## config.mk

```make
export PLATFORM = asap7
export DESIGN_NAME = rotate_square_ring
export DESIGN_NICKNAME = d
export VERILOG_FILES = /design/src/rtl/rotate_pkg.sv /design/src/rtl/tick_gen.sv /design/src/rtl/rotate_square_ring.sv
export SDC_FILE = /design/constraint.sdc
export NUM_CORES = 1
export LEC_CHECK = 0
export BUFFER_PORTS_ARGS = -buffer_cell BUFx2_ASAP7_75t_R
export CAP_MARGIN = 25
export CORE_MARGIN = 1
export CORE_UTILIZATION = 60
export CORNER = WC
export DETAILED_ROUTE_END_ITERATION = 16
export GPL_ROUTABILITY_DRIVEN = 0
export HOLD_SLACK_MARGIN = 5.0
export PLACE_DENSITY = 0.81
export SLEW_MARGIN = 5
export SYNTH_ARGS = -nofsm -noshare
export SYNTH_HDL_FRONTEND = slang
export SYNTH_SLANG_ARGS = --single-unit
```

## constraint.sdc

```tcl
# times in ps, capacitances in fF
create_clock -name clk -period 515 [get_ports clk]
set_input_delay 77.25 -clock clk [delete_from_list [all_inputs] [get_ports clk]]
set_output_delay 77.25 -clock clk [all_outputs]
set_load 1 [all_outputs]
```

## src/rtl/rotate_pkg.sv

```systemverilog
// Shared constants and types for the rotating-square ring display driver.
package rotate_pkg;

  localparam logic [6:0] SEG_UPPER = 7'h1C;
  localparam logic [6:0] SEG_LOWER = 7'h23;
  localparam logic [6:0] SEG_BLANK = 7'h7F;

  typedef enum logic {ROTATE = 1'b0, BOUNCE = 1'b1} mode_t;

endpackage

```

## src/rtl/tick_gen.sv

```systemverilog
// Enabled free-running W-bit counter; max_tick marks the enabled cycle on which it wraps.
module tick_gen #(
  parameter int unsigned W = 8
) (
  input  logic clk,
  input  logic rst,
  input  logic en,
  output logic max_tick
);

  logic [W-1:0] cnt_q;

  assign max_tick = en && (cnt_q == '1);

  always_ff @(posedge clk) begin
    if (rst) begin
      cnt_q <= '0;
    end else if (en) begin
      cnt_q <= cnt_q + W'(1);
    end
  end

endmodule

```

## src/rtl/rotate_square_ring.sv

```systemverilog
// Moves an upper/lower square around a 2*DIGITS ring on a multiplexed seven-segment display,
// in rotate or bounce mode, with registered active-low anode and segment outputs.
module rotate_square_ring
  import rotate_pkg::*;
#(
  parameter int unsigned DIGITS    = 4,
  parameter int unsigned TICK_W    = 25,
  parameter int unsigned REFRESH_W = 16,
  localparam int unsigned POS_W    = $clog2(2 * DIGITS)
) (
  input  logic              clk,
  input  logic              rst,
  input  logic              en,
  input  logic              up,
  input  logic              mode,
  output logic [DIGITS-1:0] an,
  output logic [6:0]        sseg,
  output logic [POS_W-1:0]  pos,
  output logic              lap
);

  // $clog2(2*D) == $clog2(D) + 1, so scan needs one bit less than pos.
  localparam int unsigned SCAN_W = POS_W - 1;
  localparam logic [POS_W-1:0]  POS_LAST  = POS_W'(2 * DIGITS - 1);
  localparam logic [POS_W-1:0]  POS_DIG   = POS_W'(DIGITS);
  localparam logic [SCAN_W-1:0] SCAN_LAST = SCAN_W'(DIGITS - 1);

  mode_t mode_e;
  logic  step, refresh;

  logic [POS_W-1:0]  pos_q, pos_d, pos_inc, pos_dec, sq_digit;
  logic              dir_q, dir_d, lap_q, lap_d;
  logic [SCAN_W-1:0] scan_q, scan_d;
  logic [DIGITS-1:0] an_q, an_d;
  logic [6:0]        sseg_q, sseg_d, sq_pat;

  assign mode_e = mode_t'(mode);

  tick_gen #(.W(TICK_W)) u_step_tick (
    .clk      (clk),
    .rst      (rst),
    .en       (en),
    .max_tick (step)
  );

  tick_gen #(.W(REFRESH_W)) u_refresh_tick (
    .clk      (clk),
    .rst      (rst),
    .en       (1'b1),
    .max_tick (refresh)
  );

  assign pos_inc = (pos_q == POS_LAST) ? '0 : pos_q + POS_W'(1);
  assign pos_dec = (pos_q == '0) ? POS_LAST : pos_q - POS_W'(1);

  always_comb begin
    pos_d = pos_q;
    dir_d = dir_q;
    lap_d = 1'b0;
    if (mode_e == ROTATE) begin
      dir_d = up;
      if (step) begin
        pos_d = up ? pos_inc : pos_dec;
        lap_d = up ? (pos_q == POS_LAST) : (pos_q == '0);
      end
    end else if (step) begin
      // At either end of the sweep: reverse and move straight away, no dwell.
      if (dir_q ? (pos_q == POS_LAST) : (pos_q == '0)) begin
        dir_d = ~dir_q;
        lap_d = 1'b1;
        pos_d = dir_q ? pos_dec : pos_inc;
      end else begin
        pos_d = dir_q ? pos_inc : pos_dec;
      end
    end
  end

  always_comb begin
    if (pos_q < POS_DIG) begin
      sq_digit = POS_DIG - POS_W'(1) - pos_q;
      sq_pat   = SEG_UPPER;
    end else begin
      sq_digit = pos_q - POS_DIG;
      sq_pat   = SEG_LOWER;
    end
    scan_d = scan_q;
    if (refresh) begin
      scan_d = (scan_q == SCAN_LAST) ? '0 : scan_q + SCAN_W'(1);
    end
    an_d   = ~(DIGITS'(1) << scan_q);
    sseg_d = ({1'b0, scan_q} == sq_digit) ? sq_pat : SEG_BLANK;
  end

  always_ff @(posedge clk) begin
    if (rst) begin
      pos_q  <= '0;
      dir_q  <= 1'b1;
      lap_q  <= 1'b0;
      scan_q <= '0;
      an_q   <= '1;
      sseg_q <= SEG_BLANK;
    end else begin
      pos_q  <= pos_d;
      dir_q  <= dir_d;
      lap_q  <= lap_d;
      scan_q <= scan_d;
      an_q   <= an_d;
      sseg_q <= sseg_d;
    end
  end

  assign pos  = pos_q;
  assign lap  = lap_q;
  assign an   = an_q;
  assign sseg = sseg_q;

endmodule

```

==> Yosys cells after proc, flatten, opt, wreduce, memory -nomap -nowiden <==
Index checks and enable logic that the tools add are counted.
{ "word_totals": {"reg_bits": 59, "elab_cells": 52} }
{ "op_classes": {"add_sub_neg": 7, "n_lt_le_gt_ge": 1, "eq_ne": 7, "shift": 1, "muxes": 21, "n_bitwise": 3, "reduce_logical": 4} }
{ "op_table": {"columns": ["operator", "count"], "rows": [
  ["3-bit 2-to-1 mux", 10],
  ["25-bit by 1-bit adder with 25-bit output (second input constant)", 1],
  ["25-bit == test (second input constant)", 1],
  ["16-bit by 1-bit adder with 16-bit output (second input constant)", 1],
  ["16-bit == test (second input constant)", 1],
  ["1-bit 2-to-1 mux", 9],
  ["6-bit 2-to-1 mux", 1],
  ["2-bit by 1-bit != test with 1-bit output (second input constant)", 2],
  ["4-bit inverter", 1],
  ["1-bit by 2-bit left shift with 4-bit output (first input constant)", 1],
  ["3-bit by 1-bit adder with 3-bit output (second input constant)", 1],
  ["2-bit by 3-bit == test with 1-bit output", 1],
  ["3-bit == test (second input constant)", 1],
  ["3-bit zero test", 1],
  ["3-bit less-than comparator (second input constant)", 1],
  ["2-bit by 3-bit subtractor with 3-bit output (first input constant)", 1],
  ["3-bit by 1-bit subtractor with 3-bit output (second input constant)", 1],
  ["3-bit subtractor (second input constant)", 1],
  ["2-bit by 1-bit adder with 2-bit output (second input constant)", 1],
  ["2-bit == test (second input constant)", 1],
  ["2-bit 2-to-1 mux", 1],
  ["1-bit inverter", 2],
  ["2-bit AND reduction", 1],
  ["2-bit OR reduction", 1],
  ["1-bit logical AND", 1]
]} }

==> Longest topological paths before layout <==
{ "depth": {"ltp_word": 6, "mapped_depth": 7, "mapped_depth_nobuf": 5} }

==> Hierarchy <==
Synthesis repeated with hierarchy kept, for this count alone.
{ "hier_totals": {"cells_unflattened": 333, "area_unflattened_um2": 42.880} }
{ "by_module_without_submodules": {"columns": ["module", "n_inst", "cells_each", "area_per_inst_um2", "seq_area_each_um2"], "rows": [
  ["tick_gen at u_step_tick", 1, 157, 20.499, 7.290],
  ["tick_gen at u_refresh_tick", 1, 85, 11.256, 4.666],
  ["rotate_square_ring", 1, 91, 11.125, 4.082]
]} }

==> Worst setup path before layout <==
OpenSTA, ideal clock, no wires.
{ "synth_timing": {"kind": "reg-to-reg", "start": "register u_step_tick.cnt_q[7]", "end": "register u_step_tick.cnt_q[16]", "t_arrival_ps": 439.9, "setup_slack_ps": 47.0, "path_stages_with_launch": 7, "cell_sequence": "DFFHQNx1 -> OR4x1 -> OR5x1 -> BUFx2 -> OR5x1 -> XOR2x2 -> AND2x2"} }
{ "synth_between": {"elab_chain_len": 1} }
{ "synth_rtl": {"columns": ["item", "line", "rtl"], "rows": [
  ["from (decl)", "tick_gen.sv:11", "logic [W-1:0] cnt_q;"],
  ["from (signal assigned)", "tick_gen.sv:19", "cnt_q <= cnt_q + W'(1);"],
  ["25-bit by 1-bit adder with 25-bit output", "tick_gen.sv:19", null]
]} }
Every way passes these cells.
A chain may end at the register's enable or synchronous reset.

==> Worst setup path in the final report <==
{ "layout_timing": {"start": "register u_step_tick.cnt_q[6]", "end": "register u_step_tick.cnt_q[16]"} }
The elaborated chain is that of the path after synthesis.

==> run metrics <==
Syn Inst Count 262; Worst-Margin Slew 226 ps; Synth Register Bits 55; Top Ports 20; DR iter-0 viols 49; largest family of logic cells by synthesized area simple AND/OR/NAND/NOR gates; vias in the first global route 2025; post-synthesis simple-gate area fraction 0.297; Die Y 9.79 µm; routed wire length 484 µm; Final #Nets 277; Port Buf Inserts 19; largest net degree at the start of global routing 45; # hold bufs at CTS 0; Setup crit end kind flip-flop; r2r startpoint u_step_tick.cnt_q[6]; Antenna Nets Post-Route 0; Worst Setup SP u_step_tick.cnt_q[6]; XOR/XNOR share of the synthesized area 0.0973; DRC viols 0; P per Cell Area 4240 nW/µm²; Vias/cell 6.62; gr usage total 0.0652; global-route wire length before repair 844 µm; CP cell instances OR4x1, OR5x1, OR5x1, XOR2x2, AND2x2; WP data required 582 ps; max cap viols 0; syn_nets 267; Finished Layout Cells 329; clock slew at reported path FFs 76 ps; Max VDD drop 1.63 mV; worst hold path type in2reg; Crit path top cell by count OR5x1; Vias 2179; post-cts sizing count 0; clock buffer count from CTS 5; Pins Over Slew Limit 0; fraction of layout cells with a size suffix above 1 0.319; CP Class reg2reg; 1st-pass router iterations 4; Final Cycle Share 0.950; full die area 95.9 µm²; Die W 9.79 µm; status completed; synth warn 1; max_slew headroom 0.294; core footprint 58.4 µm²; maximum clock frequency 2050 MHz; worst path bufs/invs 0; clock latency on the worst-skew pair 90 ps; Rows 28; hold_sp rst; slowest stage delay, CP 115 ps; post-synthesis sequential area ratio 0.440; antenna fix cells 0; effective utilization at floorplan 0.624; endpoints failing hold 0; post-layout min period 489 ps; CTS tree done; worst hold margin 28.0 ps; drt wl/cell 1.47 µm; H-Tree Level Count 2; Yosys cell types 26; root buffer cell BUFx2; leakage power 496 nW; DP HPWL 333 µm; Synth Cell Area 36.4 µm²; Clock Sinks 55; Max Buffers Root-to-Sink 2; cell family with most CP delay simple AND/OR/NAND/NOR gates; Setup TNS 0 ps; Worst Setup Start Kind flip-flop; Layout Skew 9.27 ps; Max stage delay cell, worst path OR5x1; Syn Area/Cell 0.139 µm²; Post CTS Setup Buffer Count 0; grt ovf 0; crit-path max FO 10; unrepaired setup endpoints after global routing no; Area Overhead vs Synth 7.97%; Compound-Gate Fraction of Synth Area 0.107; Final Setup Violations 0; post-synthesis adder-cell area fraction 0; crit path DAT 556 ps; placed insts 321
-- synthesized netlist by cell type --
| cell | count | share of area |
|---|---|---|
| AO32x1 | 1 | 0.0032 |
| XNOR2x1 | 1 | 0.0048 |
| AO21x1 | 4 | 0.0096 |
| AOI21x1 | 1 | 0.0032 |
| OAI21x1 | 16 | 0.051 |
| AND2x4 | 1 | 0.0040 |
| AOI211x1 | 2 | 0.0096 |
| OR5x1 | 11 | 0.035 |
| OR3x1 | 24 | 0.058 |
| AND2x2 | 20 | 0.048 |
| NOR2x1 | 8 | 0.019 |
| XNOR2x2 | 5 | 0.022 |
| AOI22x1 | 1 | 0.0040 |
| XOR2x2 | 16 | 0.070 |
| DFFHQNx1 | 55 | 0.44 |
| OA21x2 | 3 | 0.0084 |
| NAND3x1 | 2 | 0.0088 |
| NAND2x1 | 9 | 0.022 |
| INVx1 | 17 | 0.020 |
| OA211x2 | 3 | 0.0096 |
| AND4x1 | 1 | 0.0028 |
| AO221x1 | 2 | 0.0080 |
| BUFx2 | 19 | 0.038 |
| AND3x1 | 23 | 0.055 |
| OR2x2 | 8 | 0.019 |
| OR4x1 | 9 | 0.025 |
-- worst paths after layout --
| kind | end | slack (ps) | depth (start not counted) |
|---|---|---|---|
| max | u_step_tick.cnt_q[16] | 26 | 5 |
| min | u_step_tick.cnt_q[9] | 28 | 2 |
| max reg2reg | u_step_tick.cnt_q[16] | 26 | 5 |
| min reg2reg | u_step_tick.cnt_q[9] | 92 | 1 |
-- stage by stage --
| stage | worst slack [ps] | instance area (µm²) | power, mW | util |
|---|---|---|---|---|
| floorplan | 47.0 | 36.4 | 0.111 | - |
| global placement | 48.2 | 38.3 | 0.112 | 0.656 |
| detailed placement | 39.9 | 38.3 | 0.112 | 0.656 |
| CTS | 26.9 | 39.3 | 0.168 | 0.674 |
| global route | 16.0 | 39.3 | 0.171 | 0.674 |
| finish | 26.0 | 39.3 | 0.167 | 0.674 |
-- layer usage --
layer	vias to the layer above	global-route usage	routed length [µm]
M7	-	0	0
M6	0	0	0
M5	0	0.0197	10
M4	13	0.0222	32
M3	77	0.121	229
M2	1174	0.156	212
M1	915	-	-
-- placed cells by master (no fill, tap or decap), types with 11 or more instances in the layout --
cell	instances
DFFHQNx1	55
OR5x1	11
XOR2x2	16
INVx1	16
OR3x1	24
AND3x1	23
OAI21x1	16
AND2x2	20
BUFx2	26
-- power by group --
part           total [mW]  switching (mW)  internal [mW]
clock network      0.0587          0.0316         0.0271
registers           0.101        0.000898          0.100
logic             0.00690         0.00355        0.00301
total               0.167          0.0360          0.130
-- cell families after synthesis --
group | count (synthesis)
AND/OR/NAND/NOR | 116
flip-flops | 55
buffers and inverters | 36
AO/OA/AOI/OAI | 33
XOR/XNOR | 22
-- final cells by class --
type                    instances  area [µm²]
clock buffers                   7       0.919
clock inverters                 1       0.102
fillers                       292        19.1
inverters                      17       0.758
multi-input cells             171        18.3
flip-flops and latches         55        16.0
well taps                      56        1.63
repair buffers                 22        1.62
-- registers in the layout, summed over array words and instances, names as in the netlist --
| signal | count |
|---|---|
| lap | 1 |
| dir_q | 1 |
| u_step_tick.cnt_q | 25 |
| scan_q | 2 |
| an | 4 |
| sseg | 3 |
| pos | 3 |
| u_refresh_tick.cnt_q | 16 |
(Power assumes the default switching activity.)
